File: config.mk
export PLATFORM = ihp-sg13g2
export DESIGN_NAME = sc_timecounter_flag_flat
export DESIGN_NICKNAME = d
export VERILOG_FILES = /design/src/rtl/sc_timecounter_flag_if.sv /design/src/rtl/sc_timecounter_flag.sv /design/src/flat_wrapper.sv
export SDC_FILE = /design/constraint.sdc
export NUM_CORES = 1
export LEC_CHECK = 0
export ABC_AREA = 1
export BUFFER_PORTS_ARGS = -buffer_cell sg13g2_buf_4
export CAP_MARGIN = 20
export CORE_UTILIZATION = 30
export DETAILED_ROUTE_END_ITERATION = 10
export GPL_TIMING_DRIVEN = 1
export PLACE_DENSITY_LB_ADDON = 0.08
export SLEW_MARGIN = 0
export SYNTH_ARGS = -nofsm -noshare
export SYNTH_HDL_FRONTEND = slang
export SYNTH_SLANG_ARGS = --single-unit
export TNS_END_PERCENT = 100
File: constraint.sdc
create_clock -name SC_TIMECOUNTER_CLOCK_50 -period 3.6 [get_ports SC_TIMECOUNTER_CLOCK_50]
set_input_delay 0.72 -clock SC_TIMECOUNTER_CLOCK_50 [delete_from_list [all_inputs] [get_ports SC_TIMECOUNTER_CLOCK_50]]
set_output_delay 0.72 -clock SC_TIMECOUNTER_CLOCK_50 [all_outputs]
set_load 0.005 [all_outputs]
File: src/rtl/sc_timecounter_flag_if.sv
// Button/pause inputs and count/status outputs of the elapsed-time counter.
// The master drives the buttons; the counter itself is the slave.
interface sc_timecounter_flag_if;
    logic       SC_TIMECOUNTER_startButton_InLow;
    logic       SC_TIMECOUNTER_pause_InLow;
    logic [7:0] SC_TIMECOUNTER_COUNT;
    logic       SC_TIMECOUNTER_TICK;
    logic       SC_TIMECOUNTER_RUNNING;
    logic       SC_TIMECOUNTER_DONE;

    modport master (
        output SC_TIMECOUNTER_startButton_InLow,
        output SC_TIMECOUNTER_pause_InLow,
        input  SC_TIMECOUNTER_COUNT,
        input  SC_TIMECOUNTER_TICK,
        input  SC_TIMECOUNTER_RUNNING,
        input  SC_TIMECOUNTER_DONE
    );

    modport slave (
        input  SC_TIMECOUNTER_startButton_InLow,
        input  SC_TIMECOUNTER_pause_InLow,
        output SC_TIMECOUNTER_COUNT,
        output SC_TIMECOUNTER_TICK,
        output SC_TIMECOUNTER_RUNNING,
        output SC_TIMECOUNTER_DONE
    );
endinterface

File: src/rtl/sc_timecounter_flag.sv
// Prescaled elapsed-time counter feeding the countdown-signal state machine.
// Start button clears and starts the count; pause freezes it; stops or wraps at COUNT_MAX.
module sc_timecounter_flag #(
    parameter int unsigned PRESCALE  = 50000000,
    parameter int unsigned COUNT_MAX = 99,
    parameter bit          WRAP      = 1'b0
) (
    input  logic                        SC_TIMECOUNTER_CLOCK_50,
    input  logic                        SC_TIMECOUNTER_RESET_InLow,
    sc_timecounter_flag_if.slave        tc_if
);

    localparam logic [25:0] PRESC_LAST = 26'(PRESCALE - 1);
    localparam logic [7:0]  CNT_MAX    = 8'(COUNT_MAX);

    typedef enum logic [1:0] {IDLE, RUN, DONE} state_t;

    state_t      state_q;
    logic [25:0] presc_q;
    logic [7:0]  count_q;
    logic        tick_q;
    logic        running_q;
    logic        done_q;

    logic [1:0]  startSync_q;
    logic [1:0]  pauseSync_q;
    logic [1:0]  syncValid_q;
    logic        startPrev_q;

    logic        startFall;
    logic        pauseActive;

    // syncValid_q keeps the preset-to-released synchronizer value from being
    // taken as a real release, so a button held low through reset cannot
    // produce a start edge until it has been seen released.
    always_ff @(posedge SC_TIMECOUNTER_CLOCK_50 or negedge SC_TIMECOUNTER_RESET_InLow) begin
        if (!SC_TIMECOUNTER_RESET_InLow) begin
            startSync_q <= 2'b11;
            pauseSync_q <= 2'b11;
            syncValid_q <= 2'b00;
            startPrev_q <= 1'b0;
        end else begin
            startSync_q <= {startSync_q[0], tc_if.SC_TIMECOUNTER_startButton_InLow};
            pauseSync_q <= {pauseSync_q[0], tc_if.SC_TIMECOUNTER_pause_InLow};
            syncValid_q <= {syncValid_q[0], 1'b1};
            startPrev_q <= syncValid_q[1] & startSync_q[1];
        end
    end

    assign startFall   = startPrev_q & ~startSync_q[1];
    assign pauseActive = ~pauseSync_q[1];

    always_ff @(posedge SC_TIMECOUNTER_CLOCK_50 or negedge SC_TIMECOUNTER_RESET_InLow) begin
        if (!SC_TIMECOUNTER_RESET_InLow) begin
            state_q   <= IDLE;
            presc_q   <= '0;
            count_q   <= '0;
            tick_q    <= 1'b0;
            running_q <= 1'b0;
            done_q    <= 1'b0;
        end else if (startFall) begin
            // A restart wins over a same-cycle terminal prescaler value.
            state_q   <= RUN;
            presc_q   <= '0;
            count_q   <= '0;
            tick_q    <= 1'b0;
            running_q <= 1'b1;
            done_q    <= 1'b0;
        end else begin
            tick_q <= 1'b0;
            unique case (state_q)
                IDLE: begin
                    running_q <= 1'b0;
                    done_q    <= 1'b0;
                end
                RUN: begin
                    running_q <= 1'b1;
                    done_q    <= 1'b0;
                    if (!pauseActive) begin
                        if (presc_q == PRESC_LAST) begin
                            presc_q <= '0;
                            if (count_q < CNT_MAX) begin
                                count_q <= count_q + 8'd1;
                                tick_q  <= 1'b1;
                            end else if (WRAP != 1'b0) begin
                                count_q <= '0;
                                tick_q  <= 1'b1;
                            end else begin
                                state_q   <= DONE;
                                running_q <= 1'b0;
                                done_q    <= 1'b1;
                            end
                        end else begin
                            presc_q <= presc_q + 26'd1;
                        end
                    end
                end
                DONE: begin
                    running_q <= 1'b0;
                    done_q    <= 1'b1;
                end
                default: begin
                    state_q   <= IDLE;
                    running_q <= 1'b0;
                    done_q    <= 1'b0;
                end
            endcase
        end
    end

    assign tc_if.SC_TIMECOUNTER_COUNT   = count_q;
    assign tc_if.SC_TIMECOUNTER_TICK    = tick_q;
    assign tc_if.SC_TIMECOUNTER_RUNNING = running_q;
    assign tc_if.SC_TIMECOUNTER_DONE    = done_q;

endmodule
File: src/flat_wrapper.sv
// flat-port wrapper written by rule: the top's interface ports become plain ports
module sc_timecounter_flag_flat 
#(
    parameter int unsigned PRESCALE  = 50000000,
    parameter int unsigned COUNT_MAX = 99,
    parameter bit          WRAP      = 1'b0
)
  (SC_TIMECOUNTER_CLOCK_50, SC_TIMECOUNTER_RESET_InLow, tc_if_SC_TIMECOUNTER_startButton_InLow, tc_if_SC_TIMECOUNTER_pause_InLow, tc_if_SC_TIMECOUNTER_COUNT, tc_if_SC_TIMECOUNTER_TICK, tc_if_SC_TIMECOUNTER_RUNNING, tc_if_SC_TIMECOUNTER_DONE);
  sc_timecounter_flag_if tc_if_i ();
  input  logic SC_TIMECOUNTER_CLOCK_50;
  input  logic SC_TIMECOUNTER_RESET_InLow;
  input wire logic [$bits(tc_if_i.SC_TIMECOUNTER_startButton_InLow)-1:0] tc_if_SC_TIMECOUNTER_startButton_InLow;
  input wire logic [$bits(tc_if_i.SC_TIMECOUNTER_pause_InLow)-1:0] tc_if_SC_TIMECOUNTER_pause_InLow;
  output wire logic [$bits(tc_if_i.SC_TIMECOUNTER_COUNT)-1:0] tc_if_SC_TIMECOUNTER_COUNT;
  output wire logic [$bits(tc_if_i.SC_TIMECOUNTER_TICK)-1:0] tc_if_SC_TIMECOUNTER_TICK;
  output wire logic [$bits(tc_if_i.SC_TIMECOUNTER_RUNNING)-1:0] tc_if_SC_TIMECOUNTER_RUNNING;
  output wire logic [$bits(tc_if_i.SC_TIMECOUNTER_DONE)-1:0] tc_if_SC_TIMECOUNTER_DONE;
  assign tc_if_i.SC_TIMECOUNTER_startButton_InLow = tc_if_SC_TIMECOUNTER_startButton_InLow;
  assign tc_if_i.SC_TIMECOUNTER_pause_InLow = tc_if_SC_TIMECOUNTER_pause_InLow;
  assign tc_if_SC_TIMECOUNTER_COUNT = tc_if_i.SC_TIMECOUNTER_COUNT;
  assign tc_if_SC_TIMECOUNTER_TICK = tc_if_i.SC_TIMECOUNTER_TICK;
  assign tc_if_SC_TIMECOUNTER_RUNNING = tc_if_i.SC_TIMECOUNTER_RUNNING;
  assign tc_if_SC_TIMECOUNTER_DONE = tc_if_i.SC_TIMECOUNTER_DONE;
  sc_timecounter_flag #(.PRESCALE(PRESCALE), .COUNT_MAX(COUNT_MAX), .WRAP(WRAP)) u_core (.SC_TIMECOUNTER_CLOCK_50(SC_TIMECOUNTER_CLOCK_50), .SC_TIMECOUNTER_RESET_InLow(SC_TIMECOUNTER_RESET_InLow), .tc_if(tc_if_i));
endmodule
File: ihp-sg13g2_excerpts/config.mk
# Some lines of ihp-sg13g2/config.mk
# A value set with ?= is a default, which the design's own settings replace.
export DONT_USE_CELLS += \
sg13g2_lgcp_1 \
sg13g2_sighold \
sg13g2_slgcp_1 \
sg13g2_dfrbp_2
export CORE_MARGIN ?= 17.5
export PLACE_DENSITY ?= 0.65
export MIN_ROUTING_LAYER    ?= Metal2
export MAX_ROUTING_LAYER    ?= Metal5
File: ihp-sg13g2_excerpts/tech.lef
# Some lines of ihp-sg13g2/lef/sg13g2_tech.lef
LAYER Metal2
  TYPE ROUTING ;
  DIRECTION VERTICAL ;
  PITCH 0.48 ;
  WIDTH 0.20 ;
END Metal2
LAYER Metal3
  TYPE ROUTING ;
  DIRECTION HORIZONTAL ;
  PITCH 0.42 ;
  WIDTH 0.20 ;
END Metal3
LAYER Metal4
  TYPE ROUTING ;
  DIRECTION VERTICAL ;
  PITCH 0.48 ;
  WIDTH 0.20 ;
END Metal4
LAYER Metal5
  TYPE ROUTING ;
  DIRECTION HORIZONTAL ;
  PITCH 0.42 ;
  WIDTH 0.20 ;
END Metal5
# Some lines of ihp-sg13g2/lef/sg13g2_stdcell.lef
SITE CoreSite
  CLASS CORE ;
  SIZE 0.48 BY 3.78 ;
END CoreSite
File: ihp-sg13g2_excerpts/setRC.tcl
# Some lines of ihp-sg13g2/setRC.tcl
# kohm/um and pF/um, for estimates until the routed wires are extracted.
set_layer_rc -layer Metal2 -resistance 2.53519E-03 -capacitance 1.69121E-04
set_layer_rc -layer Metal3 -resistance 1.54329E-03 -capacitance 1.82832E-04
set_layer_rc -layer Metal4 -resistance 6.31424E-04 -capacitance 1.66454E-04
set_layer_rc -layer Metal5 -resistance 6.84051E-04 -capacitance 8.57431E-05
set_wire_rc -signal -resistance 2.07259E-03 -capacitance 1.73072E-04
set_wire_rc -clock -resistance 2.48603E-03 -capacitance 1.44812E-04
File: ihp-sg13g2_excerpts/cells.lib
/* An excerpt, not the whole library; the values are those that the flow read. Cells: for some kinds
   of gate, the type with the most total area after synthesis of the first run. It also covers part
   of the worst setup path after layout of the first run. Delay tables are given for some arcs of
   that path, cut to the rows and columns near its slews and loads. Further tables are examples,
   with their first few index points only. Other cells, attributes and tables are omitted. */
/* ihp-sg13g2/lib/sg13g2_stdcell_typ_1p20V_25C.lib */
library (sg13g2_stdcell_typ_1p20V_25C) {
  delay_model : table_lookup;
  capacitive_load_unit (1,pf);
  leakage_power_unit : "1pW";
  time_unit : "1ns";
  voltage_unit : "1V";
  input_threshold_pct_fall : 50;
  input_threshold_pct_rise : 50;
  nom_temperature : 25;
  nom_voltage : 1.2;
  output_threshold_pct_fall : 50;
  output_threshold_pct_rise : 50;
  slew_lower_threshold_pct_fall : 20;
  slew_lower_threshold_pct_rise : 20;
  slew_upper_threshold_pct_fall : 80;
  slew_upper_threshold_pct_rise : 80;
  operating_conditions (sg13g2_stdcell_typ_1p20V_25C) {
    process : 1;
    temperature : 25;
    voltage : 1.2;
  }
  lu_table_template (TIMING_DELAY_7x7ds1) {
    variable_1 : input_net_transition;
    variable_2 : total_output_net_capacitance;
  }
  power_lut_template (passive_POWER_7x1ds1) {
    variable_1 : input_transition_time;
  }
  cell (sg13g2_a21oi_1) {
    area : 9.072;
    pin (Y) {
      direction : "output";
      function : "!((A1*A2)+B1)";
      timing () {
        related_pin : "A1";
        timing_sense : negative_unate;
        timing_type : combinational;
        cell_rise (TIMING_DELAY_7x7ds1) {
          index_1 ("0.0186, 0.0966");
          index_2 ("0.001, 0.0234, 0.039");
          values ( \
            "0.0469102, 0.178703, 0.268736", \
            "0.0726478, 0.211162, 0.301619" \
          );
        }
      }
    }
    pin (A1) {
      direction : "input";
      capacitance : 0.00301392;
      rise_capacitance : 0.00298592;
      fall_capacitance : 0.00304192;
    }
    pin (A2) {
      direction : "input";
      capacitance : 0.00304949;
      rise_capacitance : 0.00309582;
      fall_capacitance : 0.00300316;
    }
    pin (B1) {
      direction : "input";
      capacitance : 0.00287829;
      rise_capacitance : 0.0029488;
      fall_capacitance : 0.00280779;
    }
  }
  cell (sg13g2_dfrbpq_1) {
    area : 48.9888;
    cell_leakage_power : 510.516;
    pin (Q) {
      direction : "output";
      function : "IQ";
      timing () {
        related_pin : "CLK";
        timing_sense : non_unate;
        timing_type : rising_edge;
        cell_rise (TIMING_DELAY_7x7ds1) {
          index_1 ("0.0186, 0.0966, 0.174");
          index_2 ("0.001, 0.0234, 0.039");
          values ( \
            "0.156312, 0.221556, 0.264872", \
            "0.193883, 0.259702, 0.303134", \
            "0.219552, 0.28525, 0.328671" \
          );
        }
      }
    }
    pin (CLK) {
      direction : "input";
      capacitance : 0.00276968;
      rise_capacitance : 0.00296935;
      fall_capacitance : 0.00253673;
      internal_power () {
        rise_power (passive_POWER_7x1ds1) {
          index_1 ("0.0186, 0.0966, 0.174");
          values ( \
            "0.0110468, 0.0106605, 0.0106869" \
          );
        }
      }
    }
    pin (D) {
      direction : "input";
      capacitance : 0.00141962;
      rise_capacitance : 0.00140953;
      fall_capacitance : 0.00142972;
    }
    pin (RESET_B) {
      direction : "input";
      capacitance : 0.00508666;
      rise_capacitance : 0.00509659;
      fall_capacitance : 0.00507838;
    }
    ff (IQ,IQN) {
      clear : "RESET_B'";
      clocked_on : "CLK";
      next_state : "D";
    }
  }
  cell (sg13g2_inv_1) {
    area : 5.4432;
    cell_leakage_power : 63.0032;
    pin (Y) {
      direction : "output";
      function : "!(A)";
      timing () {
        related_pin : "A";
        timing_sense : negative_unate;
        timing_type : combinational;
        cell_fall (TIMING_DELAY_7x7ds1) {
          index_1 ("0.0186, 0.0966, 0.174");
          index_2 ("0.001, 0.0234");
          values ( \
            "0.0198838, 0.0721482", \
            "0.0396842, 0.11785", \
            "0.0504068, 0.151895" \
          );
        }
      }
    }
    pin (A) {
      direction : "input";
      capacitance : 0.00286745;
      rise_capacitance : 0.0029192;
      fall_capacitance : 0.00281571;
    }
  }
  cell (sg13g2_nand2_1) {
    area : 7.2576;
    cell_leakage_power : 81.2456;
    pin (Y) {
      direction : "output";
      function : "!(A*B)";
    }
    pin (A) {
      direction : "input";
      capacitance : 0.00288593;
      rise_capacitance : 0.00292764;
      fall_capacitance : 0.00284422;
    }
    pin (B) {
      direction : "input";
      capacitance : 0.00297812;
      rise_capacitance : 0.00309603;
      fall_capacitance : 0.0028602;
    }
  }
  cell (sg13g2_nand3_1) {
    area : 9.072;
    pin (Y) {
      direction : "output";
      function : "!(A*B*C)";
      timing () {
        related_pin : "A";
        timing_sense : negative_unate;
        timing_type : combinational;
        cell_fall (TIMING_DELAY_7x7ds1) {
          index_1 ("0.0186, 0.0966, 0.174");
          index_2 ("0.001, 0.0234");
          values ( \
            "0.0439296, 0.180243", \
            "0.0694206, 0.217081", \
            "0.0856332, 0.252329" \
          );
        }
      }
    }
    pin (A) {
      direction : "input";
      capacitance : 0.00287977;
      rise_capacitance : 0.00291574;
      fall_capacitance : 0.0028438;
    }
    pin (B) {
      direction : "input";
      capacitance : 0.00300949;
      rise_capacitance : 0.00311491;
      fall_capacitance : 0.00290407;
    }
    pin (C) {
      direction : "input";
      capacitance : 0.00297917;
      rise_capacitance : 0.00310025;
      fall_capacitance : 0.00285809;
    }
  }
  cell (sg13g2_nor2_1) {
    area : 7.2576;
    pin (Y) {
      direction : "output";
      function : "!(A+B)";
      timing () {
        related_pin : "B";
        timing_sense : negative_unate;
        timing_type : combinational;
        cell_rise (TIMING_DELAY_7x7ds1) {
          index_1 ("0.174, 0.3294");
          index_2 ("0.001, 0.0234");
          values ( \
            "0.0706742, 0.236449", \
            "0.0875366, 0.294866" \
          );
        }
      }
    }
    pin (A) {
      direction : "input";
      capacitance : 0.00304068;
      rise_capacitance : 0.00301218;
      fall_capacitance : 0.00306918;
    }
    pin (B) {
      direction : "input";
      capacitance : 0.00291906;
      rise_capacitance : 0.00299277;
      fall_capacitance : 0.00284534;
    }
  }
  cell (sg13g2_nor2_2) {
    area : 10.8864;
    pin (Y) {
      direction : "output";
      function : "!(A+B)";
      timing () {
        related_pin : "B";
        timing_sense : negative_unate;
        timing_type : combinational;
        cell_rise (TIMING_DELAY_7x7ds1) {
          index_1 ("0.0186, 0.0966");
          index_2 ("0.001, 0.0234, 0.039");
          values ( \
            "0.0310609, 0.0993172, 0.144975", \
            "0.0515849, 0.133242, 0.179925" \
          );
        }
      }
    }
    pin (A) {
      direction : "input";
      capacitance : 0.00580332;
      rise_capacitance : 0.0057576;
      fall_capacitance : 0.00584904;
    }
    pin (B) {
      direction : "input";
      capacitance : 0.00560432;
      rise_capacitance : 0.00575112;
      fall_capacitance : 0.00545751;
    }
  }
}
# Word-level counts from Yosys, hierarchy flattened
# Index checks and enable logic that the tools add are counted.
# op_classes
addsub	2
mul	0
n_div	0
magnitude_cmp	1
eq_ne	7
n_shift	0
muxes	28
bitwise	3
reduce_logical	9
# ops
op	n
$mux W26	4
$mux W8	5
$add A26 B1 Y26 const B	1
$eq A26 B26 Y1 const B	1
$mux W1	13
$add A8 B1 Y8 const B	1
$lt A8 B7 Y1 const B	1
$mux W2	4
$reduce_and A4 Y1	2
$reduce_bool A2 Y1	4
$ne A3 B1 Y1 const B	2
$pmux W2 S2	1
$ne A3 B2 Y1 const B	1
$and A1 B1 Y1	2
$eq A2 B1 Y1 const B	1
$eq A2 B2 Y1 const B	1
$logic_not A2 Y1	1
$ne A2 B1 Y1 const B	1
$pmux W1 S2	1
$reduce_and A2 Y1	1
$reduce_or A2 Y1	1
$not A1 Y1	1
# totals
ff_bits	46
latchBits	0
mem_bits_rw	0
mem_bits_ro	0
inputBits	4
out_inout_bits	11
memories	0

# Logic depth before layout (Yosys ltp)
# Gate-level depths: netlist of the first run.
# logic_depth
depth_word	6
ltp_mapped	12

# Worst setup path before layout of the first run
# Ideal clock, no wire load.
# synth_timing
path_kind	reg-to-reg
start	register u_core.presc_q[0]
end	register u_core.presc_q[25]
setup_time_ns	0.119
t_arrival_ns	1.346
required_ns	3.481
slack_ns	2.135
path_stages_with_launch	12
n_path_buf	0
period_less_slack_ns	1.465
cell_sequence	dfrbpq_1 nand3_1 nor3_2 nand4_1 nor3_2 nand4_1 nor3_2 nand3_1 nand2_1 nand2_1 nand2_1 nand2_1
# synth_via
elab_chain_cells	5
elab_cells_between_ends	6
# synth_lines
element	line	text
start, declared	sc_timecounter_flag.sv:19	logic [25:0] presc_q;
start signal, assigned	sc_timecounter_flag.sv:94	presc_q <= presc_q + 26'd1;
$add A26 B1 Y26 / $eq A26 B26 Y1 (equally long branches)	sc_timecounter_flag.sv:94, sc_timecounter_flag.sv:80	
$mux W26 *	sc_timecounter_flag.sv:80	if (presc_q == PRESC_LAST) begin
$mux W26 *	sc_timecounter_flag.sv:79	if (!pauseActive) begin
$mux W26 *	sc_timecounter_flag.sv:71	unique case (state_q)
$mux W26 *	sc_timecounter_flag.sv:61	end else if (startFall) begin
# Every way passes the cells marked *; elsewhere a longest branch is shown, timed or not. The select of a mux whose other input is x is not followed.
# A chain may end at the register's enable or synchronous reset.

# Worst setup path after layout of the first run
# layout_timing
start	register u_core.presc_q[0]
end	register u_core.presc_q[21]
# Same word-level chain as after synthesis.

# Use of the excerpt's cells after synthesis of the first run
# synth_cells_by_type
cell	n	area_um2
dfrbpq_1	46	2253.5
inv_1	49	266.7
nand2_1	32	232.2
nor2_1	28	203.2
nand3_1	17	154.2
a21oi_1	13	117.9
nor2_2	3	32.7
other types (15)	68	698.4
all cells	256	3958.9

# Cell delays on the worst setup path of the routed design of the first run
# With extracted wires. A load is pins plus wire; the timer also models wire resistance, so a delay can differ from the table's value at that load.
# layout_launch
path_kind	reg-to-reg
launch_clk_at_ns	0.2276
# layout_path_arcs
cell	pins	edge_in_out	input_wire_delay_ns	in_slew_ns	load_pF	arc_delay_ns	out_arrival_ns
dfrbpq_1	CLK to Q	rise to rise	0.0000	0.0440	0.0195	0.2224	0.4500
nand3_1	A to Y	rise to fall	0.0002	0.0864	0.0142	0.1521	0.6023
nor3_2	C to Y	fall to rise	0.0001	0.1419	0.0148	0.1452	0.7476
nand4_1	A to Y	rise to fall	0.0002	0.1377	0.0148	0.2121	0.9599
nor3_2	C to Y	fall to rise	0.0002	0.1998	0.0125	0.1462	1.1063
nand4_1	A to Y	rise to fall	0.0001	0.1324	0.0215	0.2684	1.3749
nor2_1	B to Y	fall to rise	0.0002	0.2680	0.0084	0.1437	1.5188
inv_1	A to Y	rise to fall	0.0001	0.1216	0.0104	0.0790	1.5980
nor2_2	B to Y	fall to rise	0.0000	0.0565	0.0071	0.0614	1.6594
nand3_1	C to Y	rise to fall	0.0001	0.0520	0.0055	0.0956	1.7550
a21oi_1	A1 to Y	fall to rise	0.0001	0.0765	0.0065	0.0998	1.8549
# layout_capture
t_arrival_ns	1.8550
required_ns	3.6964
slack_ns	1.8414

==> impl_results.md, run 1 <==
* Status: complete, no violations
* Grt Metal4 use at 0%
* Cts bufs inserted at 9
* WL Metal4 at 31 um
* Initial antenna violation count at 0
* Startpoint Class: flip-flop
* Global route hottest layer: Metal2
* Fin Setup TNS at 0 ns
* Post_cts resized at 0
* Sw Pwr at 0.204 mW
* Pre-CTS setup slack at 1.85 ns
* Max cap viols at 0
* First-pass GRT wire length at 10700 um
* Seq/Total Area, Yosys at 56.9%
* CTS Hold Buffers Added at 0
* Final Cycle Share at 48.9%
* Rel. slew slack at 89.3%
* Initial Util at 30.6%
* Core Area at 13000 um2
* Yosys cell types at 22
* Via count at 1700
* Max-fanout violation count at 0
* Synth warnings at 1
* RSZ-0062 raised after global routing: false
* Syn_area_per_cell at 15.5 um2
* Layout Area Growth over Synthesis at 10.5%
* Dpl cells at 280
* Leakage at 549 nW
* DR iter-0 viols at 88
* Reg area at 2250 um2
* Worst EP required at 3.70 ns
* Mapped Nets at 260
* Post-CTS Setup Bufs at 0
* Filler Cells Inserted at 863
* Multi-input logic area at 1390 um2
* Metal2 WL at 3670 um
* Peak Freq at 569 MHz
* H-Tree Depth at 3
* Clk pwr share at 19.1%
* CP arrival at 1.85 ns
* Vias per cell at 5.84
* Clk Latency, worst-skew pair at 0.23 ns
* Die area at 22500 um2
* PortBufs at 14
* CP max FO at 5
* GRT overflow at 0
* WL Metal3 at 2890 um
* Num Clock Sinks at 46
* Sw Ratio at 18.9%
* Final setup vio count at 0
* Worst Setup Path Type: reg -> reg
* Least-Margin Pin Slew at 0.268 ns
* Die X at 150 um
* Post-layout worst setup margin at 1.84 ns
* Detailed placement HPWL at 4910 um
* Final hold violations at 0
* GR Layer Usage Metal3 at 7.05%
* Slew Limit Fails at 0
* Wirelength, routed at 6580 um
* Post-detailed-route DRC marker count at 0
* Largest net degree at the start of global routing at 9
* Clock transition at path regs at 0.04 ns
* Clock skew at 0.00454 ns
* CTS tree: done
* Core Util, Final at 33.8%
* DR WL/cell at 22.6 um
* Syn Std Cell Area at 3960 um2
* Synthesis-stage register bit count at 46
* Critical Path End Type: flip-flop
* Worst min path class: reg -> reg
* Max VDD drop at 0.00463 V
* Synthesized instance count at 256
* Number of tapcells at 0
* Final GP Congestion at 0.468
* Maximum buffer depth of the clock tree at 2
* Ratio of cells with drive above 1 in the final layout at 11.7%
* Antenna-violating nets left at 0
* # nets final at 295
* Most frequent cells in the layout: inv_1 (51), dfrbpq_1 (46), nand2_1 (32), nor2_1 (28), buf_4 (23)
* Commonest non-fill, non-tap cell in the layout: inv_1
* Pwr dens at 246 nW/um2
* Int Pwr at 0.874 mW
* CTS Root Cell: buf_4
* Vias in the first global route at 1765
* Cell row count at 30
* Metal2 GRT Util at 10.6%
* Die height at 150 um
* Non-Filler Instances at 291
* Gate power share at 11.0%
* GR Util All Layers at 4.31%
* I/O pin total at 15
* Minimum clock period at 1.76 ns
* Drt first pass iters at 4
* Flop pwr share at 69.8%
* N_diodes at 0
[power by group through the flow]
stage | Combinational [mW] | Clock (mW) | Sequential [mW]
after floorplan | 0.0687 | 0 | 0.760
after global routing | 0.137 | 0.236 | 0.754
after detailed placement | 0.120 | 0 | 0.763
final | 0.119 | 0.207 | 0.753
after CTS | 0.121 | 0.215 | 0.753
after global placement | 0.123 | 0 | 0.763
[sequential cells by signal (all words and copies together), names as in the netlist]
register,cells
u_core.tc_if.SC_TIMECOUNTER_DONE,1
u_core.state_q,2
u_core.tc_if.SC_TIMECOUNTER_COUNT,8
u_core.syncValid_q,2
u_core.presc_q,26
u_core.tc_if.SC_TIMECOUNTER_TICK,1
u_core.startPrev_q,1
u_core.tc_if.SC_TIMECOUNTER_RUNNING,1
u_core.pauseSync_q,2
u_core.startSync_q,2
[logic make-up (layout without fill, tap and decap cells)]
group                  count (synthesis)  in the layout  synth area share [%]
AND/OR/NAND/NOR                      110            110                  24.1
buffers and inverters                 55             90                  7.84
flip-flops                            46             46                  56.9
AO/OA/AOI/OAI                         43             43                  10.6
other                                  1              1                 0.183
XOR/XNOR                               1              1                 0.367
[cell type report]
class                   instances  share of cell area, %
multi-input cells             154                   31.7
inverters                      53                   6.76
clock buffers                   9                   2.99
flip-flops and latches         46                   51.5
tie cells                       1                  0.166
repair buffers                 26                   6.63
clock inverters                 2                  0.249
[synth_stat cells]
cell type   n  area (um2)
inv_1      49         267
nand2b_1    1        9.07
o21ai_1    22         200
inv_2       4        29.0
nand4_1     8        87.1
nor4_1      2        21.8
a221oi_1    4        58.1
nor3_1     11        99.8
tiehi       1        7.26
a21oi_1    13         118
nand2_1    32         232
xnor2_1     1        14.5
dfrbpq_1   46        2250
nor2_1     28         203
nor2_2      3        32.7
buf_1       2        14.5
nor3_2      4        65.3
nor2b_1     1        9.07
a21o_1      1        12.7
nand3b_1    3        38.1
a22oi_1     3        32.5
nand3_1    17         154
[metal layers]
layer | up-vias | share of wire [%]
Metal5 | - | 0
Metal4 | 0 | 0.47
Metal3 | 6 | 44
Metal2 | 753 | 56
Metal1 | 941 | -
[per-stage QoR]
step	hold WS, ns	total power, mW	cell area [um2]
finish	0.196	1.08	4380
global route	0.203	1.13	4380
CTS	0.197	1.09	4380
detailed placement	0.185	0.883	4230
global placement	0.186	0.885	4230
floorplan	0.184	0.829	3960
[worst max-delay path, cell delays in order (launching register included)]
cell and delay, ns:
dfrbpq_1 0.22, nand3_1 0.15, nor3_2 0.15, nand4_1 0.21, nor3_2 0.15, nand4_1 0.27
nor2_1 0.14, inv_1 0.08, nor2_2 0.06, nand3_1 0.10, a21oi_1 0.10
[path summary, 6_finish.rpt]
check / start / end / slack [ns] / depth (start not counted)
hold reg to reg: u_core.pauseSync_q[0]$_DFF_PN1_ / u_core.pauseSync_q[1]$_DFF_PN1_ / 0.20 / 0
hold / removal: u_core.pauseSync_q[0]$_DFF_PN1_ / u_core.pauseSync_q[1]$_DFF_PN1_ / 0.20 / 0
max in group asynchronous: SC_TIMECOUNTER_RESET_InLow / u_core.presc_q[23]$_DFFE_PN0P_ / 2.16 / 4
setup reg to reg: u_core.presc_q[0]$_DFFE_PN0P_ / u_core.presc_q[21]$_DFFE_PN0P_ / 1.84 / 10
min in group asynchronous: SC_TIMECOUNTER_RESET_InLow / u_core.tc_if.SC_TIMECOUNTER_COUNT[4]$_DFFE_PN0P_ / 0.67 / 1
setup / recovery: u_core.presc_q[0]$_DFFE_PN0P_ / u_core.presc_q[21]$_DFFE_PN0P_ / 1.84 / 10
No activity file was read; power rests on OpenSTA's default activity.
==> inputs of run 2 (changes only) <==
- clock period: 3.6 -> 1.56 ns (I/O delays scaled with it)
==> run 2 against run 1 <==
Against the previous run:
- the flow now finishes with violations (setup timing)
- sequential cell count did not move
- final area increased by 6.2%
- critical path depth is 2 higher
- die area did not move
- fmax is 11% higher
==> impl_results.md, run 2 (synthesized netlist as in run 1, its figures left out) <==
* Max VDD drop at 0.00550 V
* Drt first pass iters at 4
* Final GP Congestion at 0.467
* Status: finished with violations
* Final setup vio count at 2
* Filler Cells Inserted at 872
* Antenna-violating nets left at 0
* GR Util All Layers at 4.56%
* Int Pwr at 2.04 mW
* Die area at 22500 um2
* Cell row count at 30
* Die X at 150 um
* Biggest register: u_core.presc_q
* Number of tapcells at 0
* CTS Hold Buffers Added at 0
* Peak Freq at 632 MHz
* CP arrival at 1.71 ns
* Sw Pwr at 0.494 mW
* Pwr dens at 546 nW/um2
* Die height at 150 um
* Rel. slew slack at 91.7%
* Initial Util at 30.6%
* Leakage at 530 nW
* DR WL/cell at 21.5 um
* Clk Latency, worst-skew pair at 0.24 ns
* Maximum buffer depth of the clock tree at 2
* Slew Limit Fails at 0
* Violated checks: setup timing
* Worst min path class: in -> reg
* DR iter-0 viols at 58
* Cts bufs inserted at 9
* Most frequent cells in the layout: inv_1 (51), dfrbpq_1 (44), buf_1 (31), nand2_1 (30), nor2_1 (25)
* Post-detailed-route DRC marker count at 0
* Max FFs per register at 26
* Clock transition at path regs at 0.05 ns
* Core Area at 13000 um2
* Num Clock Sinks at 46
* Initial antenna violation count at 0
* Critical Path End Type: flip-flop
* I/O pin total at 15
* Final Cycle Share at 102%
* Gate power share at 12.5%
* PortBufs at 14
* H-Tree Depth at 3
* N_diodes at 0
* Layout Area Growth over Synthesis at 17.4%
* Sw Ratio at 19.5%
* Commonest non-fill, non-tap cell in the layout: inv_1
* CTS Root Cell: buf_4
* Pre-CTS setup slack at -0.00220 ns
* Clk pwr share at 19.1%
* Flop pwr share at 68.4%
* Vias in the first global route at 1919
* Area after DPL at 4380 um2
* Ratio of cells with drive above 1 in the final layout at 16.6%
* CTS tree: done
* Max-fanout violation count at 0
* Final hold violations at 0
* Hold slack final at 0.189 ns
* Largest net degree at the start of global routing at 9
* GRT overflow at 0
* RSZ-0062 raised after global routing: true
* Worst Setup Path Type: reg -> reg
* Worst EP required at 1.69 ns
* # nets final at 323
* Startpoint Class: flip-flop
* Clock skew at 0.00569 ns
* Vias per cell at 5.71
* Least-Margin Pin Slew at 0.208 ns
* First-pass GRT wire length at 11300 um
* Wirelength, routed at 6860 um
* Minimum clock period at 1.58 ns
* Max cap viols at 0
* Post-layout worst setup margin at -0.0234 ns
* Via count at 1822
* CP max FO at 4
* Detailed placement HPWL at 5120 um
* Finished Cell Area at 4650 um2
==> run 2: cell types whose count changed in the layout (fill, tap and decap cells not counted), sizes merged <==
cell,before,now
buf,35,63
==> run 2: worst max-delay path, cell delays in order (launching register included) <==
cell,delay (ns)
dfrbpq_1,0.19
nand3_1,0.12
nor3_2,0.11
nand4_1,0.13
buf_2,0.11
nor3_2,0.08
nand4_1,0.11
buf_2,0.12
nor3_2,0.17
nand3_1,0.14
buf_1,0.10
nor2_2,0.06
nor3_2,0.04
==> run 2: what timing repair did <==
| action | CTS | global route |
|---|---|---|
| endpoints found under the hold margin | 0 | 0 |
| setup buffers | 1 | 9 |
| endpoints found under the setup margin | 1 | 21 |
| gates resized for setup | 0 | 11 |
| gates cloned | 0 | 0 |
| pin swaps | 1 | 7 |
==> run 2: final cells by class <==
type	count	area, um2	share of cell area, %
repair buffers	54	515	11.1
clock buffers	9	131	2.81
multi-input cells	154	1430	30.8
tie cells	1	7.26	0.156
flip-flops and latches	46	2260	48.6
clock inverters	2	10.9	0.234
inverters	53	296	6.36
==> run 2: layer usage <==
layer | track usage, % | vias to the layer above | wire (um)
Metal2 | 11.8 | 809 | 3910
Metal1 | - | 1001 | -
Metal3 | 7.00 | 12 | 2920
Metal4 | 0 | 0 | 31
Metal5 | 0 | - | 0
==> run 2: metrics by stage <==
| step | TNS [ns] | util, % | total power, mW | std cells |
|---|---|---|---|---|
| final | -0.0242 | 35.9 | 2.54 | 319 |
| after global routing | -1.07 | 35.9 | 2.65 | 319 |
| after CTS | 0 | 35.0 | 2.54 | 310 |
| after detailed placement | -0.00220 | 33.8 | 2.06 | 298 |
| after global placement | 0 | 33.8 | 2.07 | 298 |
| after floorplan | 0 | - | 1.91 | 256 |
==> run 2: power by group through the flow <==
stage          clock network, mW  registers (mW)  logic [mW]
6_report                   0.486            1.74       0.316
5_1_grt                    0.548            1.74       0.366
4_1_cts                    0.500            1.73       0.307
3_5_place_dp                   0            1.75       0.307
3_3_place_gp                   0            1.75       0.314
2_1_floorplan                  0            1.75       0.159
==> run 2: final timing paths <==
check                                                  endpoint  cells after the start                                    from  slack [ns]
worst min register to register  u_core.startSync_q[1]$_DFF_PN1_                      0         u_core.startSync_q[0]$_DFF_PN1_        0.20
min in group asynchronous       u_core.pauseSync_q[1]$_DFF_PN1_                      1              SC_TIMECOUNTER_RESET_InLow        0.26
worst max register to register   u_core.presc_q[24]$_DFFE_PN0P_                     12           u_core.presc_q[2]$_DFFE_PN0P_       -0.02
max in group asynchronous         u_core.presc_q[1]$_DFFE_PN0P_                      3              SC_TIMECOUNTER_RESET_InLow        0.89
worst min-delay path            u_core.startSync_q[0]$_DFF_PN1_                      2  tc_if_SC_TIMECOUNTER_startButton_InLow        0.19
worst max-delay path             u_core.presc_q[24]$_DFFE_PN0P_                     12           u_core.presc_q[2]$_DFFE_PN0P_       -0.02
==> inputs of run 3 (changes only) <==
- CORE_MARGIN: unset -> 35
- TNS_END_PERCENT: 100 -> 30
==> run 3 against run 2 <==
Against the previous run:
- the run now ends clean
- worst setup slack better by 0.049 ns
- clock power down 3%
- power down 0.57%
- critical endpoint is now u_core.presc_q[22]$_DFFE_PN0P_
==> impl_results.md, run 3 (synthesized netlist as in run 1, its figures left out) <==
* Critical R2R Launch: u_core.presc_q[2]$_DFFE_PN0P_
* CTS Root Cell: buf_4
* Max-fanout violation count at 0
* Worst hold start: u_core.pauseSync_q[0]$_DFF_PN1_
* I/O pin total at 15
* Max FFs per register at 26
* Peak Freq at 652 MHz
* Rel. slew slack at 89.7%
* First-pass GRT wire length at 11500 um
* Post-layout worst setup margin at 0.0257 ns
* Critical Path End Type: flip-flop
* H-Tree Depth at 3
* Worst min path class: reg -> reg
* Least-Margin Pin Slew at 0.259 ns
* Clock skew at 0.00528 ns
* Cts bufs inserted at 9
* Status: complete, no violations
* Worst EP required at 1.68 ns
* Die X at 185 um
* Cell row count at 29
* Startpoint Class: flip-flop
* # nets final at 333
* Num Clock Sinks at 46
* Worst Setup Path Type: reg -> reg
* Largest net degree at the start of global routing at 9
* Clk Latency, worst-skew pair at 0.23 ns
* Via count at 1796
* RSZ-0062 raised after global routing: true
* Detailed placement HPWL at 5560 um
* Maximum buffer depth of the clock tree at 2
* Die height at 185 um
* Pwr dens at 538 nW/um2
* Ratio of cells with drive above 1 in the final layout at 14.3%
* Filler Cells Inserted at 829
* Max VDD drop at 0.00357 V
* Core Area at 12600 um2
* Die area at 34200 um2
* Worst Setup SP: u_core.presc_q[2]$_DFFE_PN0P_
* PortBufs at 14
* Minimum clock period at 1.53 ns
* Final setup vio count at 0
* Wirelength, routed at 7090 um
* Final hold violations at 0
* Max cap viols at 0
* Initial antenna violation count at 0
* CTS Hold Buffers Added at 0
* Layout Area Growth over Synthesis at 18.5%
* Initial Util at 31.5%
* Most frequent cells in the layout: inv_1 (51), dfrbpq_1 (45), buf_1 (44), nand2_1 (31), nor2_1 (24)
* Pre-CTS setup slack at 0.0201 ns
* Post-detailed-route DRC marker count at 0
* Drt first pass iters at 4
* Antenna-violating nets left at 0
* Clock transition at path regs at 0.05 ns
* Biggest register: u_core.presc_q
* Final GP Congestion at 0.474
* Slew Limit Fails at 0
* GR Util All Layers at 2.99%
* CP max FO at 4
* CTS tree: done
* Number of tapcells at 0
* Commonest non-fill, non-tap cell in the layout: inv_1
* Final Cycle Share at 98.4%
* Leakage at 507 nW
* GRT overflow at 0
* N_diodes at 0
* DR WL/cell at 21.6 um
* DR iter-0 viols at 62
* Vias in the first global route at 1944
* Core Util, Final at 37.3%
* CP arrival at 1.65 ns
* Vias per cell at 5.46
-- run 3: changes by cell type in the layout (fill, tap and decap cells not counted) --
cell,change
nor4_2,-1
buf_1,+13
buf_2,-2
nor4_1,+1
dfrbpq_1,+1
nand2_2,-1
nand2_1,+1
nor3_1,+1
nor3_2,-1
dfrbpq_2,-1
nor2_1,-1
nor2_2,+1
buf_4,-1
-- run 3: cell type report --
class / instances / area (um2) / share of cell area, %
sequential: 46 / 2260 / 48.1
multi-input combinational: 154 / 1410 / 30.1
timing repair buffer: 64 / 577 / 12.3
inverter: 53 / 296 / 6.31
clock buffer: 9 / 131 / 2.79
clock inverter: 2 / 10.9 / 0.232
tie: 1 / 7.26 / 0.155
-- run 3: worst paths after layout --
check,slack (ns),cells past startpoint,endpoint
hold reg to reg,0.19,0,u_core.pauseSync_q[1]$_DFF_PN1_
setup / recovery,0.03,11,u_core.presc_q[22]$_DFFE_PN0P_
setup reg to reg,0.03,11,u_core.presc_q[22]$_DFFE_PN0P_
hold / removal,0.19,0,u_core.pauseSync_q[1]$_DFF_PN1_
max in group asynchronous,0.85,3,u_core.startPrev_q$_DFF_PN0_
min in group asynchronous,0.28,1,u_core.tc_if.SC_TIMECOUNTER_COUNT[3]$_DFFE_PN0P_
-- run 3: routing by layer --
layer | share of wire (%) | wire length, um | global-route usage, %
Metal4 | 0.44 | 31 | 0
Metal2 | 53 | 3790 | 6.62
Metal3 | 46 | 3270 | 5.43
Metal5 | 0 | 0 | 0
-- run 3: critical path, cell delays in order (launching register included) --
cell and delay (ns):
dfrbpq_1 0.19, nand3_1 0.12, nor3_2 0.10, nand4_1 0.12
buf_2 0.11, nor3_2 0.08, nand4_1 0.17, buf_2 0.13
inv_2 0.04, nand4_1 0.16, a21oi_1 0.13, o21ai_1 0.07
-- run 3: through the flow --
stage	cell area, um2	std cells	hold slack [ns]	power (mW)	setup TNS (ns)
3_3_place_gp	4480	313	0.185	2.06	0
5_1_grt	4690	329	0.156	2.65	-1.06
6_report	4690	329	0.194	2.52	0
3_5_place_dp	4480	313	0.186	2.06	0
4_1_cts	4620	324	0.180	2.54	0
2_1_floorplan	3960	256	0.184	1.91	0
-- run 3: report_power, final --
part           internal, mW  switching, mW  total (mW)
registers              1.71         0.0219        1.73
logic                 0.115          0.202       0.317
clock network         0.216          0.257       0.473
total                  2.04          0.481        2.52
-- run 3: what timing repair did --
action | in CTS | in global routing
setup endpoints to repair | 0 | 20
resized for setup | 0 | 8
setup buffers | 0 | 5
